## config.mk

```make
export PLATFORM = ihp-sg13g2
export DESIGN_NAME = matrix_to_sevenseg
export DESIGN_NICKNAME = d
export VERILOG_FILES = /design/src/rtl/matrix_to_sevenseg.sv
export SDC_FILE = /design/constraint.sdc
export NUM_CORES = 1
export LEC_CHECK = 0
export BUFFER_PORTS_ARGS = -buffer_cell sg13g2_buf_2
export CORE_MARGIN = 20
export CORE_UTILIZATION = 41
export CTS_BUF_LIST = sg13g2_buf_2 sg13g2_buf_4 sg13g2_buf_8
export DETAILED_ROUTE_END_ITERATION = 10
export GPL_TIMING_DRIVEN = 0
export HOLD_SLACK_MARGIN = 0.15
export PLACE_DENSITY = 0.58
export RECOVER_POWER = 25
export SKIP_LAST_GASP = 1
export SLEW_MARGIN = 20
export SYNTH_ARGS = -nofsm -noshare
export SYNTH_HDL_FRONTEND = slang
export SYNTH_SLANG_ARGS = --single-unit
```

## constraint.sdc

```tcl
create_clock -name clk -period 5 [get_ports clk]
set_input_delay 0.5 -clock clk [delete_from_list [all_inputs] [get_ports clk]]
set_output_delay 0.5 -clock clk [all_outputs]
set_load 0.005 [all_outputs]
```

## src/rtl/matrix_to_sevenseg.sv

```systemverilog
// Rebuilds strobed 4x8 LED-matrix scans into active-low seven-segment codes and flags malformed frames.
// Optional `FRAME_AGREE_EN: a clean code is committed only when it matches the previous clean decode.
module matrix_to_sevenseg #(
    parameter int SETTLE    = 4,
    parameter int TIMEOUT_W = 16
) (
    input  logic       clk,
    input  logic       reset,
    input  logic [7:0] io_out,
    input  logic [3:0] io_col,
    output logic [7:0] seg_out,
    output logic       frame_valid,
    output logic       frame_err,
    output logic       stale
);
    localparam int SW = $clog2(SETTLE + 1);
    // Rows carrying segment pixels in column 0, columns 1/2 and column 3.
    localparam logic [7:0] MASK0  = 8'h36;
    localparam logic [7:0] MASK12 = 8'h49;
    localparam logic [7:0] MASK3  = 8'hB6;

    typedef enum logic [1:0] {HUNT, CAP, DECODE} state_t;

    logic [7:0]           out_m, out_q, rows_s;
    logic [3:0]           col_m, col_q, col_s, col_prev;
    logic                 col_legal, col_changed, settled, sample, bad_hold;
    logic [1:0]           col_idx, exp_col;
    logic [SW-1:0]        settle_cnt;
    logic [TIMEOUT_W-1:0] idle_cnt;
    logic [7:0]           frame [4];
    logic [7:0]           seg_dec;
    logic                 blank_lit, cap_err, dec_err, dec_ok, commit;
    state_t               state;

    always_ff @(posedge clk or posedge reset) begin
        if (reset) begin
            out_m <= '1;
            out_q <= '1;
            col_m <= '1;
            col_q <= '1;
        end else begin
            out_m <= io_out;
            out_q <= out_m;
            col_m <= io_col;
            col_q <= col_m;
        end
    end

    assign rows_s    = ~out_q;
    assign col_s     = ~col_q;
    assign col_legal = (col_s != 4'd0) && ((col_s & (col_s - 4'd1)) == 4'd0);

    always_comb begin
        col_idx = 2'd0;
        for (int i = 0; i < 4; i++)
            if (col_s[i]) col_idx = 2'(i);
    end

    // Sample fires on the cycle the counter steps onto SETTLE-1, once per column phase.
    assign col_changed = (col_s != col_prev);
    assign settled     = !col_changed && (settle_cnt == SW'(SETTLE - 2));
    assign sample      = settled && col_legal;
    assign bad_hold    = settled && !col_legal;

    always_ff @(posedge clk or posedge reset) begin
        if (reset) begin
            col_prev   <= 4'd0;
            settle_cnt <= '0;
            idle_cnt   <= '0;
        end else begin
            col_prev <= col_s;
            if (col_changed)
                settle_cnt <= '0;
            else if (settle_cnt != SW'(SETTLE))
                settle_cnt <= settle_cnt + 1'b1;
            if (col_changed && col_legal)
                idle_cnt <= '0;
            else if (!(&idle_cnt))
                idle_cnt <= idle_cnt + 1'b1;
        end
    end

    assign stale = &idle_cnt;

    // Segment order {dp,g,f,e,d,c,b,a}; a segment is on when either pixel of its pair is lit.
    assign seg_dec = ~{frame[3][7],
                       frame[1][3] | frame[2][3],
                       frame[0][1] | frame[0][2],
                       frame[0][4] | frame[0][5],
                       frame[1][6] | frame[2][6],
                       frame[3][4] | frame[3][5],
                       frame[3][1] | frame[3][2],
                       frame[1][0] | frame[2][0]};
    assign blank_lit = (|(frame[0] & ~MASK0))  || (|(frame[1] & ~MASK12)) ||
                       (|(frame[2] & ~MASK12)) || (|(frame[3] & ~MASK3));

    assign cap_err = (state == CAP) && ((sample && (col_idx != exp_col)) || bad_hold);
    assign dec_err = (state == DECODE) && blank_lit;
    assign dec_ok  = (state == DECODE) && !blank_lit;

`ifdef FRAME_AGREE_EN
    logic [7:0] hold;

    always_ff @(posedge clk or posedge reset) begin
        if (reset)
            hold <= 8'hFF;
        else if (cap_err || dec_err)
            hold <= 8'hFF;
        else if (dec_ok)
            hold <= seg_dec;
    end

    assign commit = dec_ok && (seg_dec == hold);
`else
    assign commit = dec_ok;
`endif

    always_ff @(posedge clk or posedge reset) begin
        if (reset) begin
            state       <= HUNT;
            exp_col     <= 2'd0;
            for (int i = 0; i < 4; i++) frame[i] <= 8'd0;
            seg_out     <= 8'hFF;
            frame_valid <= 1'b0;
            frame_err   <= 1'b0;
        end else begin
            frame_valid <= commit;
            frame_err   <= cap_err || dec_err;
            if (commit) seg_out <= seg_dec;
            case (state)
                HUNT: begin
                    if (sample && (col_idx == 2'd0)) begin
                        frame[0] <= rows_s;
                        exp_col  <= 2'd1;
                        state    <= CAP;
                    end
                end
                CAP: begin
                    if (sample) begin
                        if (col_idx == exp_col) begin
                            frame[col_idx] <= rows_s;
                            if (exp_col == 2'd3) state <= DECODE;
                            else exp_col <= exp_col + 2'd1;
                        end else if (col_idx == 2'd0) begin
                            frame[0] <= rows_s;
                            exp_col  <= 2'd1;
                        end else begin
                            state <= HUNT;
                        end
                    end else if (bad_hold) begin
                        state <= HUNT;
                    end
                end
                DECODE: begin
                    exp_col <= 2'd0;
                    state   <= CAP;
                end
                default: state <= HUNT;
            endcase
        end
    end
endmodule

```

; ---- Yosys cells after proc, flatten, opt, wreduce, memory -nomap -nowiden
; Cells that the tools add are included.
[classes]
muxes = 28
order_cmp = 2
n_bitwise = 12
n_eq_ne = 16
n_reduce_logical = 35
n_addsub = 4
[ops]
columns = op, n
row1 = $bwmux 32, 1
row2 = $mux 16, 2
row3 = $mux 32, 1
row4 = $mux 8, 4
row5 = $mux 2, 12
row6 = $mux 24, 1
row7 = $add 16x1->16 const B, 1
row8 = $demux 8 s2, 1
row9 = $not 8->8, 2
row10 = $pmux 8 s2, 1
row11 = $reduce_and 16->1, 1
row12 = $pmux 2 s3, 2
row13 = $logic_and 1x1->1, 11
row14 = $reduce_or 5->1, 2
row15 = $ne 3x3->1 const B, 3
row16 = $ne 4x3->1 const B, 2
row17 = $reduce_and 4->1, 2
row18 = $or 1x1->1, 7
row19 = $mux 3, 2
row20 = $logic_or 1x1->1, 5
row21 = $reduce_and 5->1, 1
row22 = $and 4x4->4, 1
row23 = $eq 2x2->1 const B, 2
row24 = $logic_not 2->1, 2
row25 = other kinds (24), 28
[totals]
regBits = 93
out_inout_bits = 11
wordCells = 113
inputBits = 14

; ---- Logic depth before layout (Yosys ltp)
; Gate-level depths: netlist (run 1).
[depth]
depth_word = 13
ltp_mapped = 8
depth_no_buf = 6

; ---- Worst setup path after synthesis (run 1)
; OpenSTA, ideal clock, no wires.
[synth_path]
path_type = register to register
startpoint = register col_q[1]
endpoint = register frame[10] (netlist bit)
path_stages_with_launch = 8
path_buffers = 1
required_time_ns = 4.878
setup_time_ns = 0.122
setup_slack_ns = 3.513
t_arrival_ns = 1.365
period_less_slack_ns = 1.487
path_cell_list = dfrbpq_1 > buf_16 > xnor2_1 > nand4_1 > nor2_2 > nand3_1 > nor3_2 > mux2_1
[synth_between]
elab_chain_len = 10
elab_cells_between_ends = 22
cone_classes = add/sub (1) / order compare (2) / eq/ne (2) / mux (6) / bitwise (3) / reduce/logical (8)
[synth_lines]
columns = element, line
row1 = start: declaration, 25  ; logic [3:0] col_m, col_q, col_s, col_prev;
row2 = start signal: assignment, 45  ; col_q <= col_m;
row3 = $not 4->4 (*), 50  ; assign col_s = ~col_q;
row4 = $mux 1, 56  ; if (col_s[i]) col_idx = 2'(i);
row5 = $mux 2 (2 in series), 56
row6 = $not 2->3 (not written as such), 141  ; frame[col_idx] <= rows_s;
row7 = $ge 3x3->1 (not written as such) or $lt 3x1->1 (tied branches), 141
row8 = $logic_and 1x1->1 (not written as such), 141
row9 = $mux 8 (not written as such), 141
row10 = $demux 8 s2, 141
row11 = $bwmux 32, 141
row12 = end signal: indexed assignment, 141
row13 = end: declaration, 30  ; logic [7:0] frame [4];
; Mark *: on every way between the ends. The rest lies on a longest branch, timed or not.
; A chain may end at the register's enable or synchronous reset.

; ---- Worst setup path after layout (run 1)
[layout_path]
startpoint = register col_q[1]
endpoint = register frame[12] (netlist bit)
; Same word-level chain as after synthesis.

==> results of run 1 <==
[registers in the layout, indices dropped and copies added (netlist names), 2 cells and up]
signal and cells:
idle_cnt 16, frame 32, out_q 8, col_prev 4, state 2, settle_cnt 3
out_m 8, exp_col 2, seg_out 8, col_m 4, col_q 4
[synthesized netlist by cell type (2+ instances only)]
cell | instances | area [µm²]
and4_1 | 5 | 72.58
mux2_1 | 34 | 616.9
o21ai_1 | 24 | 217.7
a22oi_1 | 4 | 43.39
inv_1 | 29 | 157.9
xnor2_1 | 13 | 188.7
nand4_1 | 4 | 43.55
xor2_1 | 3 | 43.55
a21oi_1 | 10 | 90.72
and2_1 | 8 | 72.58
nor2b_1 | 9 | 81.65
buf_1 | 8 | 58.06
and3_1 | 3 | 38.10
nand3_1 | 10 | 90.72
dfrbpq_1 | 93 | 4556
nor3_1 | 13 | 117.9
nor4_1 | 2 | 21.77
or3_1 | 2 | 25.40
nor2_1 | 25 | 181.4
nand2b_1 | 3 | 27.22
nand3b_1 | 2 | 25.40
nand2_1 | 13 | 94.35
[power by group through the flow]
| stage | Sequential [mW] | Clock, mW | Combinational [mW] |
|---|---|---|---|
| after floorplan | 1.05 | 0 | 0.0300 |
| after global placement | 1.06 | 0 | 0.0391 |
| after detailed placement | 1.05 | 0 | 0.0437 |
| after CTS | 1.04 | 0.428 | 0.0441 |
| after global routing | 1.04 | 0.453 | 0.0492 |
| final | 1.04 | 0.417 | 0.0430 |
[path summary, 6_finish.rpt]
check / start / to / depth (start not counted)
worst max register to register: col_q[1] / frame[12] / 8
max in group asynchronous: reset / col_prev[1] / 5
worst min-delay path: out_m[1] / out_q[1] / 0
min in group asynchronous: reset / idle_cnt[11] / 3
worst min register to register: out_m[1] / out_q[1] / 0
worst max-delay path: col_q[1] / frame[12] / 8
[through the flow]
| step | hold slack [ns] | power (mW) |
|---|---|---|
| 2_1_floorplan | 0.1836 | 1.082 |
| 3_3_place_gp | 0.1839 | 1.095 |
| 3_5_place_dp | 0.1842 | 1.095 |
| 4_1_cts | 0.1923 | 1.513 |
| 5_1_grt | 0.1968 | 1.545 |
| 6_report | 0.1935 | 1.502 |
[cell families after synthesis]
group	Yosys count
simple gates	103
compound gates	39
mux	34
buf+inv	40
flops	93
xor+xnor	16
[metal layers]
metal / up-vias / global-route usage [%] / share of wire (%)
Metal1: 1302 / - / -
Metal2: 1058 / 11.49 / 51
Metal3: 26 / 7.846 / 47
Metal4: 0 / 0 / 1.6
Metal5: - / 0 / 0
[final cells by class]
cell class,count,area (µm²)
Fill cell,912,8491
Timing Repair Buffer,46,377.4
Clock buffer,17,391.9
Clock inverter,3,16.33
Inverter,29,157.9
Buffer,11,136.1
Multi-Input combinational cell,192,2159
Sequential cell,93,4556
[worst register-to-register path, stage delays in order (launching register included)]
cell and delay (ns):
dfrbpq_1 0.22, buf_16 0.09, buf_1 0.16, xnor2_1 0.13, nand4_1 0.35, nor2_2 0.23
nand3_1 0.13, nor3_2 0.38, mux2_1 0.25
==> qor.csv, run 1 <==
stage,metric,value,unit
outcome,status,"complete, but fails checks",
outcome,violations,fanout limit,
global_route,grt-ovfl-total,0,
route,post_drt_wl_per_cell,23.51,µm
floorplanning,core-area,16290,µm²
floorplanning,start_util,43.04,%
synthesis,synth_warnings,1,
route,wl,9.191,mm
route,firstDrtPassIters,4,
route,wirelength_metal2,4.708,mm
clock_tree,ctsResizeCount,0,
timing,min_period_over_period,41.16,%
global_route,grt_pass1_wl,15.40,mm
clock_tree,cts_made_buffers,17,
timing,setup_violations,0,
timing,final-hold-violation-count,0,
setup_path,r2r_slack,2.94,ns
global_route,grtUsageTotal,4.732,%
floorplanning,die_area,29160,µm²
setup_path,cp_top_family,simple AND/OR/NAND/NOR gates,
setup_path,crit_buf_inv,2,
synthesis,seq_area_frac_synth,65.00,%
route,ant_nets,0,
clock_tree,clock_latency,0.34,ns
floorplanning,tap_cells,0,
route,drc,0,
flow_run,timing.max_cap.violations,0,
hold_path,hold_class,reg2reg,
timing,drv_fanout,1,
synthesis,avgSynthCellArea,21.57,µm²
route,first_iter_violations,118,
floorplanning,rows,33,
timing,setup_slack,2.942,ns
pwr,switching_share,14.02,%
synthesis,ys.flop_type,dfrbpq_1,
pwr,p_seq_share,69.4,%
synthesis,synthSimpleGateAreaFrac,13.49,%
pwr,p_comb_share,2.9,%
pwr,p_leak,574.0,nW
timing,clock_skew,0.003488,ns
finish,synthToLayoutAreaGrowth,11.21,%
placed_design,detailed_place_hpwl,6.760,mm
synthesis,synth_comb_area_leader,simple AND/OR/NAND/NOR gates,
global_route,antenna_found_initial,0,
route,vias_per_cell,6.102,
synthesis,muxShareOfSynthArea,8.802,%
clock_tree,clockRootBuffer,buf_4,
floorplanning,ios,25,
placed_design,port-buffer-count,24,
global_route,grt_max_degree,17,
route,vias,2386,
clock_tree,clkSinkCount,93,
timing,rsz0062_at_grt,no,
synthesis,yosysUniqueCellTypes,30,
finish,finalNonFillerCells,391,
placed_design,place_congestion,0.4852,
finish,antenna_cells,0,
timing,max_freq,485.9,MHz
pwr,vdd_ir_drop_max,1558,µV
route,metal3_length,4.332,mm
route,wl_metal4,149,µm
finish,final_common_cell,dfrbpq_1,
setup_path,worstPathCellList,"buf_16, buf_1, xnor2_1, nand4_1, nor2_2, nand3_1, nor3_2, mux2_1",
synthesis,synth_compound_gate_area_share,5.201,%
timing,finalSetupTns,0,ns
setup_path,cp_max_fo,8,
pwr,powerDensity,192.6,nW/µm²
clock_tree,ctsHoldBuffers,0,
placed_design,dp_slack,2.958,ns
finish,drive_gt1_share,12.02,%
placed_design,dp.cells,371,
synthesis,synth_seq_cells,93,
setup_path,start_kind,register,
synthesis,syn_inst,325,
pwr,internal_power,1.290,mW
clock_tree,cts_tree,done,
finish,mostFrequentLayoutCells,"93 x dfrbpq_1, 34 x mux2_1, 32 x inv_1",
synthesis,syn_area,7009,µm²
timing,period_needed,2.058,ns
timing,drv_slew,0,
finish,final_cell_area,7795,µm²
setup_path,critical-path-max-stage-delay,0.38,ns
placed_design,dpl-instance-area,7386,µm²
finish,post-route-util,47.86,%
synthesis,synth_fp_nets,339,
synthesis,synth_xor_xnor_area_share,3.314,%
floorplanning,die_x,170.8,µm
setup_path,critPathKind,reg2reg,
setup_path,crit_required,5.22,ns
pwr,switchingPower,210.6,µW
setup_path,critPathArrivalTime,2.28,ns
clock_tree,cts_setup_buffers,0,
finish,fin_nets,404,
setup_path,worst_setup_path_end_kind,register,
global_route,grt_pass1_vias,2508,
pwr,clockPowerShare,27.8,%
timing,tightest_slew,0.4456,ns
clock_tree,path_clk_slew,0.03,ns
clock_tree,clockBufferDepth,2,
floorplanning,fp.dieH,170.8,µm
timing,slew_headroom,82.23,%
setup_path,cp_slowest_cell,nor3_2,
clock_tree,htree_levels,4,
No activity file was read; power rests on OpenSTA's default activity.
==> inputs of run 2 (changes only) <==
ABC_AREA = 1   (was not set)
PLACE_DENSITY = 0.6   (was 0.58)
clock period = 1.65 ns   (was 5 ns; I/O delays follow)
==> qor.csv, run 2 <==
stage,metric,value,unit,change
pwr,vdd_ir_drop_max,5183,µV,was 1558 µV
setup_path,cp_max_fo,8,,unchanged
floorplanning,start_util,43.15,%,was 43.04%
finish,top_register,frame,,unchanged
clock_tree,path_clk_slew,0.04,ns,was 0.03 ns
synthesis,netlist_top_cells_count,"93 x dfrbpq_1, 73 x nand2_1, 58 x inv_1",,"was 93 x dfrbpq_1, 34 x mux2_1, 29 x inv_1"
timing,min_period_over_period,91.65,%,was 41.16%
timing,setup_slack,0.1379,ns,was 2.942 ns
hold_path,min_path_cells,0,,unchanged
finish,drive_gt1_share,14.02,%,was 12.02%
synthesis,synth_seq_cells,93,,unchanged
floorplanning,die_x,170.9,µm,was 170.8 µm
route,highest-signal-layer,Metal4,,unchanged
floorplanning,ios,25,,unchanged
flow_run,timing.max_cap.violations,0,,unchanged
synthesis,synth.most_common_cell,dfrbpq_1,,unchanged
route,metal3_length,4.695,mm,was 4.332 mm
clock_tree,clockBufferDepth,2,,unchanged
global_route,grtUsageTotal,5.099,%,was 4.732%
timing,period_needed,1.512,ns,was 2.058 ns
route,first_iter_violations,108,,was 118
clock_tree,htree_levels,4,,unchanged
finish,multiInputGateArea,1967,µm²,was 2159 µm²
setup_path,critPathKind,reg2reg,,unchanged
finish,nFillCells,926,,was 912
synthesis,yosysUniqueCellTypes,29,,was 30
global_route,antenna_found_initial,0,,unchanged
route,ant_nets,0,,unchanged
finish,fin_nets,491,,was 404
route,vias_per_cell,5.661,,was 6.102
route,vias,2706,,"was 2,386"
floorplanning,tap_cells,0,,unchanged
placed_design,place_congestion,0.4835,,was 0.4852
setup_path,crit_required,1.87,ns,was 5.22 ns
synthesis,avgSynthCellArea,18.30,µm²,was 21.57 µm²
route,drc,0,,unchanged
synthesis,synth_fp_nets,398,,was 339
finish,largest_register_ffs,32,,unchanged
outcome,status,"complete, but fails checks",,unchanged
placed_design,detailed_place_hpwl,7.410,mm,was 6.760 mm
timing,tightest_slew,0.3028,ns,was 0.4456 ns
placed_design,port-buffer-count,24,,unchanged
synthesis,syn_area,7027,µm²,was 7009 µm²
setup_path,reg2reg_depth,14,,was 8
clock_tree,clock_latency,0.33,ns,was 0.34 ns
finish,final_cell_area,8143,µm²,was 7795 µm²
route,firstDrtPassIters,4,,unchanged
pwr,p_leak,552.5,nW,was 574.0 nW
hold_path,hold_class,reg2reg,,unchanged
finish,antenna_cells,0,,unchanged
outcome,violations,fanout limit,,unchanged
pwr,power,4.591,mW,was 1.502 mW
timing,clock_skew,0.003780,ns,was 0.003488 ns
finish,final_common_cell,dfrbpq_1,,unchanged
synthesis,synth_warnings,1,,unchanged
placed_design,dpl-instance-area,7414,µm²,was 7386 µm²
timing,drv_slew,0,,unchanged
global_route,grt_pass1_vias,2892,,"was 2,508"
timing,slew_headroom,87.92,%,was 82.23%
setup_path,worst_setup_path_end_kind,register,,unchanged
synthesis,syn_inst,384,,was 325
floorplanning,core-area,16290,µm²,unchanged
pwr,powerDensity,563.8,nW/µm²,was 192.6 nW/µm²
route,wirelength_metal2,5.314,mm,was 4.708 mm
timing,drv_fanout,1,,unchanged
timing,setup_violations,0,,unchanged
finish,regArea,4561,µm²,was 4556 µm²
synthesis,seq_area_frac_synth,64.83,%,was 65.00%
global_route,grt-ovfl-total,0,,unchanged
synthesis,yosysTopAreaCellShare,64.83,%,was 65.00%
floorplanning,rows,33,,unchanged
route,wl,10.23,mm,was 9.191 mm
setup_path,start_kind,register,,unchanged
clock_tree,clkSinkCount,93,,unchanged
placed_design,dp_slack,-0.06183,ns,was 2.958 ns
global_route,grt_pass1_wl,16.71,mm,was 15.40 mm
timing,final-hold-violation-count,0,,unchanged
route,wl_metal4,216,µm,was 149 µm
synthesis,ys.flop_type,dfrbpq_1,,unchanged
synthesis,synth_area_leaders,"dfrbpq_1 65%, nand2_1 7.5%, o21ai_1 5.8%",,"was dfrbpq_1 65%, mux2_1 8.8%, o21ai_1 3.1%"
finish,top_regs,"frame (32), idle_cnt (16)",,unchanged
finish,mostFrequentLayoutCells,"90 x dfrbpq_1, 73 x nand2_1, 61 x inv_1",,"was 93 x dfrbpq_1, 34 x mux2_1, 32 x inv_1"
global_route,grt_max_degree,17,,unchanged
setup_path,critPathArrivalTime,1.73,ns,was 2.28 ns
floorplanning,fp.dieH,170.9,µm,was 170.8 µm
finish,synthToLayoutAreaGrowth,15.88,%,was 11.21%
timing,max_freq,661.3,MHz,was 485.9 MHz
clock_tree,cts_made_buffers,17,,unchanged
route,post_drt_wl_per_cell,21.39,µm,was 23.51 µm
floorplanning,die_area,29210,µm²,"was 29,160 µm²"
clock_tree,clockRootBuffer,buf_4,,unchanged
clock_tree,cts_tree,done,,unchanged
synthesis,yosysTopAreaCell,dfrbpq_1,,unchanged
==> run 2: cells by family (layout without fill, tap and decap cells) <==
family / count (synthesis) / after routing / synth area share [%]
DFF: 93 / 93 / 64.83
xor gates and xnor gates: 9 / 9 / 1.859
buffers and inverters: 68 / 162 / 7.178
and+or+nand+nor: 153 / 153 / 18.18
AOI/OAI and AO/OA: 61 / 61 / 7.952
==> run 2: worst max-delay path, cell delays in order, from the launching register on <==
cell      delay, ns
dfrbpq_2       0.22
xnor2_1        0.10
nand2_1        0.08
nor2_2         0.08
nand3_1        0.10
buf_1          0.10
nor2b_2        0.09
nand2_2        0.07
nand2_1        0.04
and2_1         0.11
buf_8          0.08
buf_4          0.10
nand2_2        0.11
nand2_1        0.07
nand2_1        0.05
==> run 2: worst paths after layout <==
check	startpoint	endpoint	slack, ns
max	col_q[1]	frame[29]	0.14
min	out_m[6]	out_q[6]	0.19
max reg2reg	col_q[1]	frame[29]	0.14
min reg2reg	out_m[6]	out_q[6]	0.19
max in group asynchronous	reset	col_q[0]	0.78
min in group asynchronous	reset	out_q[0]	0.20
==> run 2: where the power goes <==
group	total (mW)	internal [mW]	switching, mW
Sequential	3.15	3.12	0.0247
Combinational	0.172	0.0688	0.103
Clock	1.27	0.736	0.535
Total	4.59	3.93	0.662
==> run 2: layer usage <==
| layer | vias to the layer above | GRT usage (%) |
|---|---|---|
| Metal1 | 1490 | - |
| Metal2 | 1176 | 12.13 |
| Metal3 | 40 | 8.594 |
| Metal4 | 0 | 0.06302 |
| Metal5 | - | 0 |
==> run 2: cell type report <==
cell class                 instances  share of cell area [%]
clock buffer                      17                   4.813
buffer                             9                   2.228
multi-input combinational        223                   24.15
sequential                        93                   56.02
inverter                          59                   3.966
clock inverter                     3                  0.2005
timing repair buffer              74                   8.623
==> run 2: stage by stage <==
step	hold slack [ns]	utilization, %	cells	TNS, ns
after floorplan	0.1836	-	384	0
after global routing	0.1950	50.00	478	-0.01160
after detailed placement	0.1842	45.52	431	-0.8180
after CTS	0.1680	49.45	467	0
final	0.1915	50.00	478	0
after global placement	0.1844	44.50	408	0
==> run 2: what timing repair did <==
item | CTS | global route
hold buffers | 12 | 0
gates resized for setup | 4 | 3
gates cloned | 0 | 0
endpoints found under the hold margin | 12 | 0
setup buffers | 4 | 11
pin swaps | 2 | 4
endpoints found under the setup margin | 26 | 28
==> inputs of run 3 (changes only) <==
BUFFER_PORTS_ARGS = -buffer_cell sg13g2_buf_1   (was -buffer_cell sg13g2_buf_2)
==> qor.csv, run 3 (synthesized netlist as in run 2, its figures left out) <==
stage,metric,value,unit,change
timing,setup_violations,0,,unchanged
timing,slew_headroom,87.55,%,was 87.92%
global_route,grt_max_degree,17,,unchanged
global_route,grt_pass1_wl,15.92,mm,was 16.71 mm
placed_design,dpl-instance-area,7370,µm²,was 7414 µm²
floorplanning,tap_cells,0,,unchanged
setup_path,cp_top_family,simple AND/OR/NAND/NOR gates,,unchanged
timing,drv_fanout,1,,unchanged
route,first_iter_violations,126,,was 108
clock_tree,clock_latency,0.33,ns,about the same
route,metal3_length,4.506,mm,was 4.695 mm
setup_path,worstPathCellList,"xnor2_1, nand2_1, nor2_2, nand3_1, buf_1, nor2b_2, nand2_2, nand2_1, and2_2, buf_8, buf_4, nand2_2, nand2_1, nand2_1",,"was xnor2_1, nand2_1, nor2_2, nand3_1, buf_1, nor2b_2, nand2_2, nand2_1, and2_1, buf_8, buf_4, nand2_2, nand2_1, nand2_1"
route,vias_per_cell,5.527,,was 5.661
global_route,grtUsageTotal,4.886,%,was 5.099%
route,ant_nets,0,,unchanged
setup_path,crit_buf_inv,3,,unchanged
placed_design,place_congestion,0.4808,,was 0.4835
clock_tree,path_clk_slew,0.03,ns,was 0.04 ns
timing,max_freq,649.4,MHz,was 661.3 MHz
finish,largest_register_ffs,32,,unchanged
timing,period_needed,1.540,ns,was 1.512 ns
clock_tree,htree_levels,4,,unchanged
route,vias,2664,,"was 2,706"
setup_path,r2r_slack,0.11,ns,was 0.14 ns
finish,final_cell_area,8148,µm²,was 8143 µm²
finish,top_regs,"frame (32), idle_cnt (16)",,unchanged
setup_path,cp_max_fo,8,,unchanged
finish,synthToLayoutAreaGrowth,15.96,%,was 15.88%
setup_path,endpoint,frame[27],,was frame[29]
clock_tree,clockRootBuffer,buf_4,,unchanged
timing,clock_skew,0.004164,ns,was 0.003780 ns
timing,tightest_slew,0.3121,ns,was 0.3028 ns
route,drc,0,,unchanged
floorplanning,start_util,43.15,%,unchanged
route,wl_metal4,141,µm,was 216 µm
clock_tree,clkSinkCount,93,,unchanged
placed_design,detailed_place_hpwl,7.431,mm,was 7.410 mm
setup_path,worst-path-stages,14,,unchanged
pwr,power,4.584,mW,was 4.591 mW
outcome,status,"complete, but fails checks",,unchanged
route,post_drt_wl_per_cell,20.92,µm,was 21.39 µm
global_route,grt-ovfl-total,0,,unchanged
finish,antenna_cells,0,,unchanged
global_route,grt_pass1_vias,2684,,"was 2,892"
clock_tree,clockBufferDepth,2,,unchanged
route,firstDrtPassIters,4,,unchanged
setup_path,reg2reg_depth,14,,unchanged
finish,mostFrequentLayoutCells,"90 x dfrbpq_1, 72 x nand2_1, 64 x buf_1",,"was 90 x dfrbpq_1, 73 x nand2_1, 61 x inv_1"
setup_path,worstReg2RegEnd,frame[27],,was frame[29]
setup_path,r2r_start,col_q[1],,unchanged
hold_path,hold_class,reg2reg,,unchanged
pwr,vdd_ir_drop_max,6695,µV,was 5183 µV
floorplanning,ios,25,,unchanged
floorplanning,die_area,29210,µm²,unchanged
clock_tree,cts_tree,done,,unchanged
pwr,p_leak,551.5,nW,was 552.5 nW
clock_tree,cts_made_buffers,17,,unchanged
setup_path,critPathKind,reg2reg,,unchanged
finish,fin_nets,495,,was 491
floorplanning,core-area,16290,µm²,unchanged
floorplanning,fp.dieH,170.9,µm,unchanged
finish,top_register,frame,,unchanged
timing,drv_slew,0,,unchanged
setup_path,start_kind,register,,unchanged
setup_path,critPathArrivalTime,1.76,ns,was 1.73 ns
setup_path,cp_slowest_cell,dfrbpq_2,,unchanged
setup_path,critPathMostFrequentCell,nand2_1,,unchanged
outcome,violations,fanout limit,,unchanged
timing,final-hold-violation-count,0,,unchanged
global_route,antenna_found_initial,0,,unchanged
finish,drive_gt1_share,9.336,%,was 14.02%
floorplanning,die_x,170.9,µm,unchanged
pwr,powerDensity,562.5,nW/µm²,was 563.8 nW/µm²
setup_path,worst_setup_path_end_kind,register,,unchanged
setup_path,cp-startpoint,col_q[1],,unchanged
setup_path,critical-path-max-stage-delay,0.23,ns,was 0.22 ns
placed_design,port-buffer-count,24,,unchanged
setup_path,crit_required,1.87,ns,about the same
route,wl,10.09,mm,was 10.23 mm
timing,min_period_over_period,93.33,%,was 91.65%
floorplanning,rows,33,,unchanged
flow_run,timing.max_cap.violations,0,,unchanged
finish,final_common_cell,dfrbpq_1,,unchanged
route,wirelength_metal2,5.435,mm,was 5.314 mm
==> run 3: changes by cell type in the layout (fill, tap and decap cells not counted) <==
cell	previous run	this run
and2_1	1	0
and2_2	0	1
buf_1	36	64
buf_2	28	3
buf_8	17	18
nand2_1	73	72
nand2_2	4	5
==> run 3: timing repair <==
item	CTS	global route
hold endpoints to repair	12	0
gates cloned	0	0
resized for setup	5	6
hold buffers	12	0
setup endpoints to repair	26	28
setup buffers	1	18
pin swaps	2	6
==> run 3: cell type report <==
type                    count  area, µm²
plain buffers               9      190.5
multi-input cells         223       1972
fillers                   917       8138
flip-flops and latches     93       4561
repair buffers             78      693.1
clock inverters             3      16.33
inverters                  59      323.0
clock buffers              17      391.9
==> run 3: how the worst min path moves through the flow <==
| stage | start | to | slack, ns | cells after the start |
|---|---|---|---|---|
| finish | out_m[0] | out_q[0] | 0.19 | 0 |
| global route | out_m[0] | out_q[0] | 0.19 | 0 |
| CTS | col_m[2] | col_q[2] | 0.19 | 0 |
| detailed placement | col_m[2] | col_q[2] | 0.18 | 0 |
| global placement | col_m[2] | col_q[2] | 0.18 | 0 |
| floorplan | col_m[0] | col_q[0] | 0.18 | 0 |
==> run 3: stage by stage <==
stage / TNS, ns / worst slack [ns] / utilization [%] / std cells / hold WS [ns]
CTS: 0 / 0.01729 / 49.06 / 464 / 0.1926
detailed placement: -0.5962 / -0.06051 / 45.25 / 431 / 0.1842
floorplan: 0 / 0.3814 / - / 384 / 0.1836
global route: -0.2699 / -0.04118 / 50.03 / 482 / 0.1903
global placement: 0 / 0.09335 / 44.23 / 408 / 0.1843
finish: 0 / 0.1100 / 50.03 / 482 / 0.1913
==> run 3: power by group <==
part / switching [mW] / internal [mW] / total [mW]
clock: 0.528 / 0.736 / 1.27
combinational: 0.103 / 0.0662 / 0.169
sequential: 0.0254 / 3.12 / 3.15
total: 0.657 / 3.93 / 4.58
==> run 3: worst reg2reg max path, delay by kind of cell, from the launching register on <==
kind,cells,stage delay (ns)
xor+xnor,1,0.10
buf+inv,3,0.28
simple gates,10,0.82
flops,1,0.23
==> run 3: layer usage <==
metal | vias up | part of all wire, % | track usage, %
Metal5 | - | 0.020 | 0
Metal4 | 2 | 1.4 | 0
Metal3 | 25 | 45 | 7.966
Metal2 | 1144 | 54 | 12.04
Metal1 | 1493 | - | -
